$ cat src/rtl/memory_access_stage.sv
// Load/store stage: runs one memory operation at a time against a single-port word memory.
// Sub-word stores are handled as read-modify-write because the memory only writes full words.
module memory_access_stage #(
  parameter int ADDRESS_WIDTH = 32
) (
  input  logic                     clock,
  input  logic                     reset,
  input  logic                     operation_valid,
  input  logic                     operation_load,
  input  logic [2:0]               operation_funct3,
  input  logic [ADDRESS_WIDTH-1:0] operation_address,
  input  logic [31:0]              operation_store_data,
  input  logic [4:0]               operation_rd,
  output logic                     busy,
  output logic                     read_enable,
  output logic [31:0]              read_address,
  input  logic [31:0]              read_value,
  output logic                     write_enable,
  output logic [31:0]              write_address,
  output logic [31:0]              write_value,
  output logic                     write_back_enable,
  output logic [4:0]               write_back_register,
  output logic [31:0]              write_back_value,
  output logic                     misaligned,
  output logic                     illegal
);

  typedef enum logic [2:0] {
    IDLE, LOAD_REQ, LOAD_WAIT, RMW_REQ, RMW_WAIT, STORE_WRITE
  } state_t;

  state_t      state_reg, state_next;
  logic [31:0] word_address_reg;
  logic [1:0]  offset_reg;
  logic [15:0] store_half_reg;
  logic [2:0]  funct3_reg;
  logic [4:0]  rd_reg;

  logic [31:0] op_word_address;
  logic        op_illegal, op_misaligned;
  logic [7:0]  load_byte;
  logic [15:0] load_half;
  logic [31:0] load_result, merged_word;

  logic        read_enable_next, write_enable_next, write_back_enable_next;
  logic        misaligned_next, illegal_next;
  logic [31:0] read_address_next, write_address_next, write_value_next, write_back_value_next;
  logic [4:0]  write_back_register_next;

  assign busy            = (state_reg != IDLE);
  assign op_word_address = 32'(operation_address) & ~32'd3;

  // Legality depends on direction: BU/HU exist only as loads.
  always_comb begin
    op_illegal = 1'b0;
    if (operation_load)
      op_illegal = (operation_funct3 == 3'b011) || (operation_funct3[2:1] == 2'b11);
    else
      op_illegal = (operation_funct3[2] == 1'b1) || (operation_funct3[1:0] == 2'b11);
  end

  assign op_misaligned = ((operation_funct3[1:0] == 2'b01) && operation_address[0]) ||
                         ((operation_funct3[1:0] == 2'b10) && (operation_address[1:0] != 2'b00));

  assign load_byte = read_value[{offset_reg, 3'b000} +: 8];
  assign load_half = read_value[{offset_reg[1], 4'b0000} +: 16];

  always_comb begin
    load_result = read_value;
    case (funct3_reg)
      3'b000:  load_result = {{24{load_byte[7]}}, load_byte};
      3'b100:  load_result = {24'd0, load_byte};
      3'b001:  load_result = {{16{load_half[15]}}, load_half};
      3'b101:  load_result = {16'd0, load_half};
      default: load_result = read_value;
    endcase
  end

  // Byte lanes of the RMW word: replace the addressed lane(s), keep the rest.
  for (genvar gi = 0; gi < 4; gi++) begin : g_lane
    logic       lane_hit;
    logic [7:0] store_lane;
    assign lane_hit   = funct3_reg[0] ? (offset_reg[1] == 1'(gi / 2)) : (offset_reg == 2'(gi));
    assign store_lane = funct3_reg[0] ? store_half_reg[8*(gi%2) +: 8] : store_half_reg[7:0];
    assign merged_word[8*gi +: 8] = lane_hit ? store_lane : read_value[8*gi +: 8];
  end

  always_comb begin
    state_next               = state_reg;
    read_enable_next         = 1'b0;
    write_enable_next        = 1'b0;
    write_back_enable_next   = 1'b0;
    misaligned_next          = 1'b0;
    illegal_next             = 1'b0;
    read_address_next        = read_address;
    write_address_next       = write_address;
    write_value_next         = write_value;
    write_back_register_next = write_back_register;
    write_back_value_next    = write_back_value;
    unique case (state_reg)
      IDLE: begin
        if (operation_valid) begin
          if (op_illegal) begin
            illegal_next = 1'b1;
          end else if (op_misaligned) begin
            misaligned_next = 1'b1;
          end else if (operation_load) begin
            state_next        = LOAD_REQ;
            read_enable_next  = 1'b1;
            read_address_next = op_word_address;
          end else if (operation_funct3 == 3'b010) begin
            state_next         = STORE_WRITE;
            write_enable_next  = 1'b1;
            write_address_next = op_word_address;
            write_value_next   = operation_store_data;
          end else begin
            state_next        = RMW_REQ;
            read_enable_next  = 1'b1;
            read_address_next = op_word_address;
          end
        end
      end
      LOAD_REQ:  state_next = LOAD_WAIT;
      LOAD_WAIT: begin
        state_next               = IDLE;
        write_back_enable_next   = (rd_reg != 5'd0);
        write_back_register_next = rd_reg;
        write_back_value_next    = load_result;
      end
      RMW_REQ:   state_next = RMW_WAIT;
      RMW_WAIT: begin
        state_next         = STORE_WRITE;
        write_enable_next  = 1'b1;
        write_address_next = word_address_reg;
        write_value_next   = merged_word;
      end
      STORE_WRITE: state_next = IDLE;
      default:     state_next = IDLE;
    endcase
  end

  always_ff @(posedge clock or posedge reset) begin
    if (reset) begin
      state_reg           <= IDLE;
      word_address_reg    <= 32'd0;
      offset_reg          <= 2'd0;
      store_half_reg      <= 16'd0;
      funct3_reg          <= 3'd0;
      rd_reg              <= 5'd0;
      read_enable         <= 1'b0;
      read_address        <= 32'd0;
      write_enable        <= 1'b0;
      write_address       <= 32'd0;
      write_value         <= 32'd0;
      write_back_enable   <= 1'b0;
      write_back_register <= 5'd0;
      write_back_value    <= 32'd0;
      misaligned          <= 1'b0;
      illegal             <= 1'b0;
    end else begin
      state_reg           <= state_next;
      if (state_reg == IDLE && operation_valid) begin
        word_address_reg <= op_word_address;
        offset_reg       <= operation_address[1:0];
        store_half_reg   <= operation_store_data[15:0];
        funct3_reg       <= operation_funct3;
        rd_reg           <= operation_rd;
      end
      read_enable         <= read_enable_next;
      read_address        <= read_address_next;
      write_enable        <= write_enable_next;
      write_address       <= write_address_next;
      write_value         <= write_value_next;
      write_back_enable   <= write_back_enable_next;
      write_back_register <= write_back_register_next;
      write_back_value    <= write_back_value_next;
      misaligned          <= misaligned_next;
      illegal             <= illegal_next;
    end
  end

endmodule

$ cat config.mk
export PLATFORM = ihp-sg13g2
export DESIGN_NAME = memory_access_stage
export DESIGN_NICKNAME = d
export VERILOG_FILES = /design/src/rtl/memory_access_stage.sv
export SDC_FILE = /design/constraint.sdc
export NUM_CORES = 1
export LEC_CHECK = 0
export BUFFER_PORTS_ARGS = -buffer_cell sg13g2_buf_4
export CORE_MARGIN = 20
export CORE_UTILIZATION = 35
export DETAILED_ROUTE_END_ITERATION = 10
export MAX_ROUTING_LAYER = Metal4
export PLACE_DENSITY_LB_ADDON = 0.08
export SYNTH_ARGS = -nofsm -noshare
export SYNTH_HDL_FRONTEND = slang
export SYNTH_SLANG_ARGS = --single-unit
$ cat constraint.sdc
create_clock -name clock -period 11.71 [get_ports clock]
set_input_delay 2.342 -clock clock [delete_from_list [all_inputs] [get_ports clock]]
set_output_delay 2.342 -clock clock [all_outputs]
set_load 0.01 [all_outputs]
==> results of run 1 <==
## metrics by stage
step | power [mW] | setup slack (ps) | instances | instance area (um^2)
after detailed placement | 2.32 | 7580 | 1120 | 19900
final | 2.91 | 7990 | 1170 | 21400
after global placement | 2.32 | 7630 | 1120 | 19900
after global routing | 3.07 | 7830 | 1170 | 21400
after floorplan | 1.89 | 5890 | 837 | 16200
after CTS | 2.94 | 7990 | 1170 | 21400
## path summary, 6_finish.rpt
path	start	slack (ps)	endpoint	cells after the start
max reg2reg	state_reg[2]$_DFFE_PP0P_	9780	word_address_reg[5]$_DFFE_PP0P_	7
max in group asynchronous	reset	8040	write_back_value[2]$_DFFE_PP0P_	8
min reg2reg	write_address[21]$_DFFE_PP0P_	290	write_address[21]$_DFFE_PP0P_	2
max	operation_address[1]	7990	write_value[24]$_DFFE_PP0P_	11
min	write_address[21]$_DFFE_PP0P_	290	write_address[21]$_DFFE_PP0P_	2
min in group asynchronous	reset	2230	read_address[24]$_DFFE_PP0P_	2
## power by group through the flow
stage | combinational, mW | clock, mW | sequential, mW
floorplan | 0.432 | 0 | 1.46
global placement | 0.857 | 0 | 1.46
detailed placement | 0.863 | 0 | 1.46
CTS | 0.863 | 0.624 | 1.45
global route | 0.938 | 0.650 | 1.48
finish | 0.851 | 0.614 | 1.45
## logic make-up (layout without fill, tap and decap cells)
kind of cell,after synthesis,after routing,share of synthesized area
buffers and inverters,109,442,0.0548
flip-flops,193,193,0.584
other,1,4,0.000448
multiplexers,93,93,0.107
AO/OA/AOI/OAI,211,211,0.138
AND/OR/NAND/NOR,227,227,0.116
## routing by layer
layer	global-route usage	vias up	share of wire	wire, um
Metal5	-	-	0	0
Metal4	0	0	0.012	506
Metal3	0.142	90	0.47	19600
Metal2	0.199	3453	0.51	21300
Metal1	-	3759	-	-
## synthesized netlist by cell type (2+ instances only)
master and number:
nor2_1 20, inv_1 38, a22oi_1 38, buf_1 34, nor4_1 2, o21ai_1 59
dfrbpq_1 193, nor2_2 3, mux2_1 91, a221oi_1 32, nand2b_1 6, or2_1 10
nand2_1 92, buf_2 23, nor2b_1 11, and2_1 30, inv_2 2, mux4_1 2
nand3_1 35, buf_4 8, a21o_1 23, buf_8 4, a21oi_1 59, nor3_1 13
## tightest hold or removal path, cell delays in order, from the launching register on
cell and delay, ps:
dfrbpq_1 180, nand2_1 40, o21ai_1 40
## final cells by class
class / count / share of cell area
Timing Repair Buffer: 352 / 0.202
Inverter: 40 / 0.0104
Clock buffer: 49 / 0.0704
Clock inverter: 1 / 0.000255
Multi-Input combinational cell: 531 / 0.274
Sequential cell: 193 / 0.442
Tie cell: 4 / 0.00136
==> metrics.txt, run 1 <==
status=complete, but fails checks; failing checks=fanout limit; Req. time, crit path=11950 ps; Worst EP arrival=3960 ps; Iteration-0 DRC Markers=384; Final period util=0.318; Pins Over Slew Limit=0; post-synth top area share=0.584; Post-route DRC=0; row count=56; syn_area_per_cell=19.4 um^2; DP HPWL=33600 um; CTS Sinks=193; CP Capture Type=register; crit-path most repeated cell=buf_1; area of the multi-input gates=5850 um^2; min-delay worst type=reg2reg; routability cong.=0.696; skew final=7.99 ps; Die ar.=65100 um^2; synthesized flop and latch total=193; fin crit period=3720 ps; crit-path max FO=8; Sw Ratio=0.252; chip height=255 um; Initial Util=0.357; initial antenna violation count=0; max-fanout violation count=1; CTS Buf Count=49; # H-tree levels=5; worst vdd ir=0.00171 V; slowest stage cell, crit path=o21ai_1; cell family with most CP delay=buffers and inverters; Area contributors post-synth=dfrbpq_1, mux2_1, nand2_1, a21oi_1, o21ai_1; setup tns final=0 ps; mean routed wirelength per cell=35.4 um; top flop regs=write_back_value x32, write_value x32; vias in the first global route=8102; WP buf/inv=6; first-pass GRT wire length=61200 um; Int Power=2.18 mW; CP Class=in2reg; unrepaired setup endpoints after global routing=no; Root Buffer=buf_8; first-pass iteration count of the detailed router=5; layout cell share with drive strength beyond 1=0.255; Synth warnings=1; Fill cells=2626; Area growth, synth to finish=32.0%; Final #Nets=1279; Post-CTS Setup Bufs=0; clock slew at reported path FFs=30 ps; Ant. Diodes=0; Cell Chain, Critical Path=buf_4, or2_1, nor4_1, o21ai_1, buf_1, buf_1, buf_1, buf_1, buf_1, nand2_1, o21ai_1; Mapped Area=16200 um^2; PwrDens=136 nW/um^2; Most used DFF post-synth=dfrbpq_1; Tap Cells=0; Die W=255 um; net switching power=0.734 mW; largest net degree at the start of global routing=17; post_cts resized=0; port buffer count=242; total track usage=0.116; Max-Cap Viols=0; # IOs=247; WHS=286 ps; Vias per Instance=6.24; final hold vios=0; post-synthesis sequential area ratio=0.584; Relative slew margins=0.848; Vias=7302; CTS tree=done; drt total wl=41400 um; Worst Tran Pin Value=381 ps; worst skew pair latency=370 ps; Yosys cell types=30; Reg power frac=0.497; Cells after Synth=834; Critical Path Start Type=input pin; Routed Antenna Nets=0; Core ar.=45400 um^2; Hold-fix buffers, CTS=0; CTS max path bufs=3; Max Clk Rate=269 MHz; most frequent cells in the layout=buf_4, dfrbpq_1, buf_1, nand2_1, mux2_1; commonest non-fill, non-tap cell in the layout=buf_4; Remaining Overflow, GRT=0; Synth area leader=dfrbpq_1; Comb power frac=0.292; leak pwr=1670 nW; FF/Latch Area=9450 um^2; Clock Power Share=0.211; Core Util, Final=0.471; final setup fails=0; max incr delay on CP=280 ps
Power figures use the tool's default switching activity.
==> run 2, diff against run 1 <==
Clock period 11.71 ns to 3.5 ns, I/O delays scaled along.
==> run 2 against run 1 <==
  * The run still ends with fanout limit unresolved
  * Clock power grew to 3.3 times the previous value
  * Worst hold slack got worse by 2.2 ps
  * Via count fell by 2.7%
  * Die area stayed put
  * Sequential share of layout area decreased by 0.052 points
  * Clock skew is 2.2 ps lower
  * Count of clock-buffer cells in the layout unchanged
  * Largest cell class unchanged
  * Largest power group unchanged
==> metrics.txt, run 2 (same netlist as run 1, synthesis figures left out) <==
status=complete, but fails checks; failing checks=fanout limit; WP buf/inv=3; worst skew pair latency=370 ps; chip height=255 um; GRT Metal3 Usage=0.143; Iteration-0 DRC Markers=294; fin crit period=1960 ps; post_cts resized=0; min-delay worst type=reg2reg; DP HPWL=33600 um; # H-tree levels=5; CTS tree=done; Hold-fix buffers, CTS=0; layout cell share with drive strength beyond 1=0.256; gr busiest metal=Metal2; Vias=7102; first-pass GRT wire length=61500 um; CP Class=in2reg; Pins Over Slew Limit=0; drt total wl=41600 um; unrepaired setup endpoints after global routing=no; Relative slew margins=0.819; Ant. Diodes=0; max-fanout violation count=1; Cell Chain, Critical Path=buf_4, nand3b_1, nor3_2, buf_1, buf_1, mux2_1; routability cong.=0.707; first-pass iteration count of the detailed router=4; port buffer count=242; Final period util=0.559; Remaining Overflow, GRT=0; Root Buffer=buf_8; CTS Sinks=193; CP Capture Type=register; top flop regs=write_back_value x32, write_value x32; Req. time, crit path=3750 ps; total track usage=0.117; row count=56; PwrDens=455 nW/um^2; worst vdd ir=0.00475 V; Post-route DRC=0; initial antenna violation count=0; Critical Path Start Type=input pin; CTS Buf Count=49; most frequent cells in the layout=buf_4, dfrbpq_1, buf_1, nand2_1, mux2_1; Worst EP arrival=2210 ps; Initial Util=0.357; skew final=5.82 ps; Die ar.=65100 um^2; leak pwr=1660 nW; commonest non-fill, non-tap cell in the layout=buf_4; Vias per Instance=6.05; Final #Nets=1282; Max Clk Rate=511 MHz; Metal4 Use GR=0; clock slew at reported path FFs=30 ps; mean routed wirelength per cell=35.4 um; cell family with most CP delay=simple AND/OR/NAND/NOR gates; max incr delay on CP=470 ps; Tap Cells=0; setup tns final=0 ps; Metal2 Use GR=0.199; Design Power=9.73 mW; Die W=255 um; vias in the first global route=7999; crit-path most repeated cell=buf_1; largest net degree at the start of global routing=17; Routed Antenna Nets=0; Worst Tran Pin Value=455 ps; CTS max path bufs=3; Core ar.=45400 um^2; Core Util, Final=0.471; final setup fails=0; final hold vios=0; Max-Cap Viols=0; Area growth, synth to finish=32.1%; crit-path max FO=8; # IOs=247; Post-CTS Setup Bufs=0; slowest stage cell, crit path=nor3_2
run 2: changes by cell type in the layout (fill, tap and decap cells not counted):
cell	previous run	this run
buf_2	0	1
inv_1	39	38
buf_1	110	112
inv_2	2	3
run 2: per-layer routing:
metal | wire [um] | share of wire
Metal2 | 21400 | 0.52
Metal3 | 19800 | 0.48
Metal4 | 401 | 0.0096
Metal5 | 0 | 0
run 2: metrics by stage:
stage                     instance area [um^2]  instances  worst slack [ps]  hold WS [ps]
after global routing                     21400       1173              1310           299
after global placement                   19900       1123              1110           277
after CTS                                21400       1173              1480           288
final                                    21400       1173              1540           284
after floorplan                          16200        837               929           284
after detailed placement                 19900       1123              1090           278
run 2: cell type report:
cell class	count	area (um^2)
Clock buffer	49	1500
Clock inverter	1	5.44
Fill cell	2667	24000
Inverter	40	223
Multi-Input combinational cell	531	5850
Sequential cell	193	9450
Tie cell	4	29.0
Timing Repair Buffer	355	4330
run 2: where the power goes:
| group | total, mW | internal [mW] | switching [mW] |
|---|---|---|---|
| Combinational | 2.83 | 1.51 | 1.32 |
| Clock | 2.05 | 1.36 | 0.692 |
| Sequential | 4.85 | 4.42 | 0.425 |
| Total | 9.73 | 7.29 | 2.44 |
run 2: path summary, 6_finish.rpt:
path / slack (ps) / depth (start not counted) / from / end
max: 1540 / 6 / operation_valid / read_address[28]$_DFFE_PP0P_
min: 280 / 2 / write_value[28]$_DFFE_PP0P_ / write_value[28]$_DFFE_PP0P_
max reg2reg: 1550 / 6 / state_reg[2]$_DFFE_PP0P_ / read_address[28]$_DFFE_PP0P_
min reg2reg: 280 / 2 / write_value[28]$_DFFE_PP0P_ / write_value[28]$_DFFE_PP0P_
max in group asynchronous: 2020 / 6 / reset / write_back_enable$_DFF_PP0_
min in group asynchronous: 760 / 3 / reset / word_address_reg[2]$_DFFE_PP0P_
run 2: worst min-delay path, delay by kind of cell (launching register included):
| kind | cells | cell delay [ps] |
|---|---|---|
| compound gates | 1 | 40 |
| flops | 1 | 180 |
| simple gates | 1 | 40 |
==> run 3, diff against run 2 <==
Settings changed: ABC_AREA from default to 1.
Clock period 3.5 ns to 1.8 ns, I/O delays scaled along.
==> run 3 against run 2 <==
  * The run still ends with fanout limit unresolved
  * Setup slack worse by 1200 ps
  * Power up 100%
  * Utilization fell by 0.33 points
  * Register-to-register slack got worse by 1200 ps
  * Cell area is 7.9% higher
  * Critical path depth grew 4
  * Global-route usage up 0.17 points
  * Critical endpoint is now write_value[12]$_DFFE_PP0P_
==> metrics.txt, run 3 <==
Synth warnings=1; total track usage=0.118; post-synthesis sequential area ratio=0.531; port buffer count=242; Ant. Diodes=0; Core ar.=49400 um^2; setup tns final=0 ps; max incr delay on CP=190 ps; DP HPWL=37900 um; Critical Path Start Type=register; CTS max path bufs=3; mean routed wirelength per cell=29.5 um; chip height=266 um; worst vdd ir=0.0245 V; fin cells=1557; area of the multi-input gates=6840 um^2; hold path cells=3; WHS=168 ps; Max Clk Rate=681 MHz; Die W=266 um; failing checks=fanout limit; Die ar.=70600 um^2; Root Buffer=buf_8; Req. time, crit path=2050 ps; Area growth, synth to finish=29.6%; # IOs=247; CTS tree=done; drt total wl=45900 um; CP Capture Type=register; Pins Over Slew Limit=0; syn_area_per_cell=15.0 um^2; Fill cells=3015; initial antenna violation count=0; leak pwr=1780 nW; unrepaired setup endpoints after global routing=no; Final #Nets=1666; # H-tree levels=5; fin area=23100 um^2; worst skew pair latency=380 ps; Vias per Instance=5.61; Core Util, Final=0.468; Worst EP arrival=1720 ps; max-fanout violation count=1; Cells after Synth=1191; clock slew at reported path FFs=30 ps; FF-to-FF setup slack=330 ps; Register-to-Register Path Depth=10; first-pass iteration count of the detailed router=4; Initial Util=0.361; Iteration-0 DRC Markers=360; min-delay worst type=in2reg; slowest stage cell, crit path=dfrbpq_1; Place WS=238 ps; row count=58; Cell Chain, Critical Path=nor2_2, inv_2, nor2_2, buf_1, buf_1, buf_1, nand3_1, nand2_1, nand3_1, nand2_1; Post-route DRC=0; Vias=8736; first-pass GRT wire length=68000 um; routability cong.=0.673; Routed Antenna Nets=0; most frequent cells in the layout=nand2_1, buf_4, dfrbpq_1, buf_1, o21ai_1; Remaining Overflow, GRT=0; layout cell share with drive strength beyond 1=0.217; status=complete, but fails checks; Relative slew margins=0.844; Mapped Area=17800 um^2; top flop regs=write_back_value x32, write_value x32; largest net degree at the start of global routing=17; Hold-fix buffers, CTS=0; Final period util=0.815; crit-path max FO=8; CTS Sinks=193; r2r startpoint=state_reg[0]$_DFFE_PP0P_; CTS Buf Count=49; post_cts resized=0; Worst Tran Pin Value=392 ps; final setup fails=0; vias in the first global route=9428; final hold vios=0; Design Power=19.4 mW; commonest non-fill, non-tap cell in the layout=nand2_1; CP startpoint=state_reg[0]$_DFFE_PP0P_; PwrDens=841 nW/um^2; commonest cells in the netlist=nand2_1, dfrbpq_1, o21ai_1; min-delay src=operation_rd[1]; Synth area leader=dfrbpq_1; CP Class=reg2reg; crit-path most repeated cell=buf_1; final worst slack=333 ps; placed cell count=1507; synthesized flop and latch total=193; post-synth top area share=0.531; Most used DFF post-synth=dfrbpq_1; count leader, synth=nand2_1; Yosys cell types=28; Tap Cells=0; Post-DP Area=21600 um^2; FF/Latch Area=9450 um^2; Post-CTS Setup Bufs=0; Area contributors post-synth=dfrbpq_1, nand2_1, o21ai_1, nand3_1, inv_1; Max-Cap Viols=0; skew final=13.7 ps; Hold EP=rd_reg[1]$_DFFE_PP0P_; fin crit period=1470 ps; reg2reg end=write_value[12]$_DFFE_PP0P_
## run 3: changes by cell type after synthesis, moves of 18 or more
cell      change
a21o_1       -23
a221oi_1     -32
nand3_1      +81
nor2_1       +32
inv_1        +53
nand2b_1     +25
buf_2        +18
buf_1        -18
a22oi_1      -22
o21ai_1      +63
nand2_1     +265
and2_1       -29
a21oi_1      -26
mux2_1       -87
## run 3: worst max path at each step
stage                                    end  slack (ps)  cells after the start
6_report         write_value[12]$_DFFE_PP0P_         330                     10
2_1_floorplan      funct3_reg[0]$_DFFE_PP0P_         390                      1
3_3_place_gp   write_address[31]$_DFFE_PP0P_         280                     10
3_5_place_dp   write_address[30]$_DFFE_PP0P_         240                     10
5_1_grt          write_value[12]$_DFFE_PP0P_         160                     10
4_1_cts          write_value[12]$_DFFE_PP0P_         310                     10
## run 3: worst max-delay path, delay by kind of cell (launching register included)
kind          cells  cell delay [ps]
buf+inv           4              610
simple gates      6              550
flops             1              190
## run 3: cell type report
type	count	share of cell area
Clock buffer	49	0.0651
Clock inverter	1	0.000236
Inverter	97	0.0237
Multi-Input combinational cell	818	0.296
Sequential cell	193	0.409
Tie cell	4	0.00126
Timing Repair Buffer	395	0.204
## run 3: cell families after synthesis
logic type	synth area share
AO/OA/AOI/OAI	0.0895
multiplexers	0.00407
XOR/XNOR	0.000815
buffers and inverters	0.0853
AND/OR/NAND/NOR	0.289
flip-flops	0.531
other	0.000407
## run 3: layer usage
layer / track usage / wire length [um] / vias up
Metal5: - / 0 / -
Metal4: 0.00129 / 467 / 0
Metal2: 0.203 / 24000 / 3955
Metal3: 0.144 / 21400 / 80
Metal1: - / - / 4701
## run 3: report_power, final
part	internal (mW)	total (mW)	switching, mW
sequential	8.55	9.30	0.749
combinational	2.80	6.12	3.31
clock	2.64	3.99	1.35
total	14.0	19.4	5.41
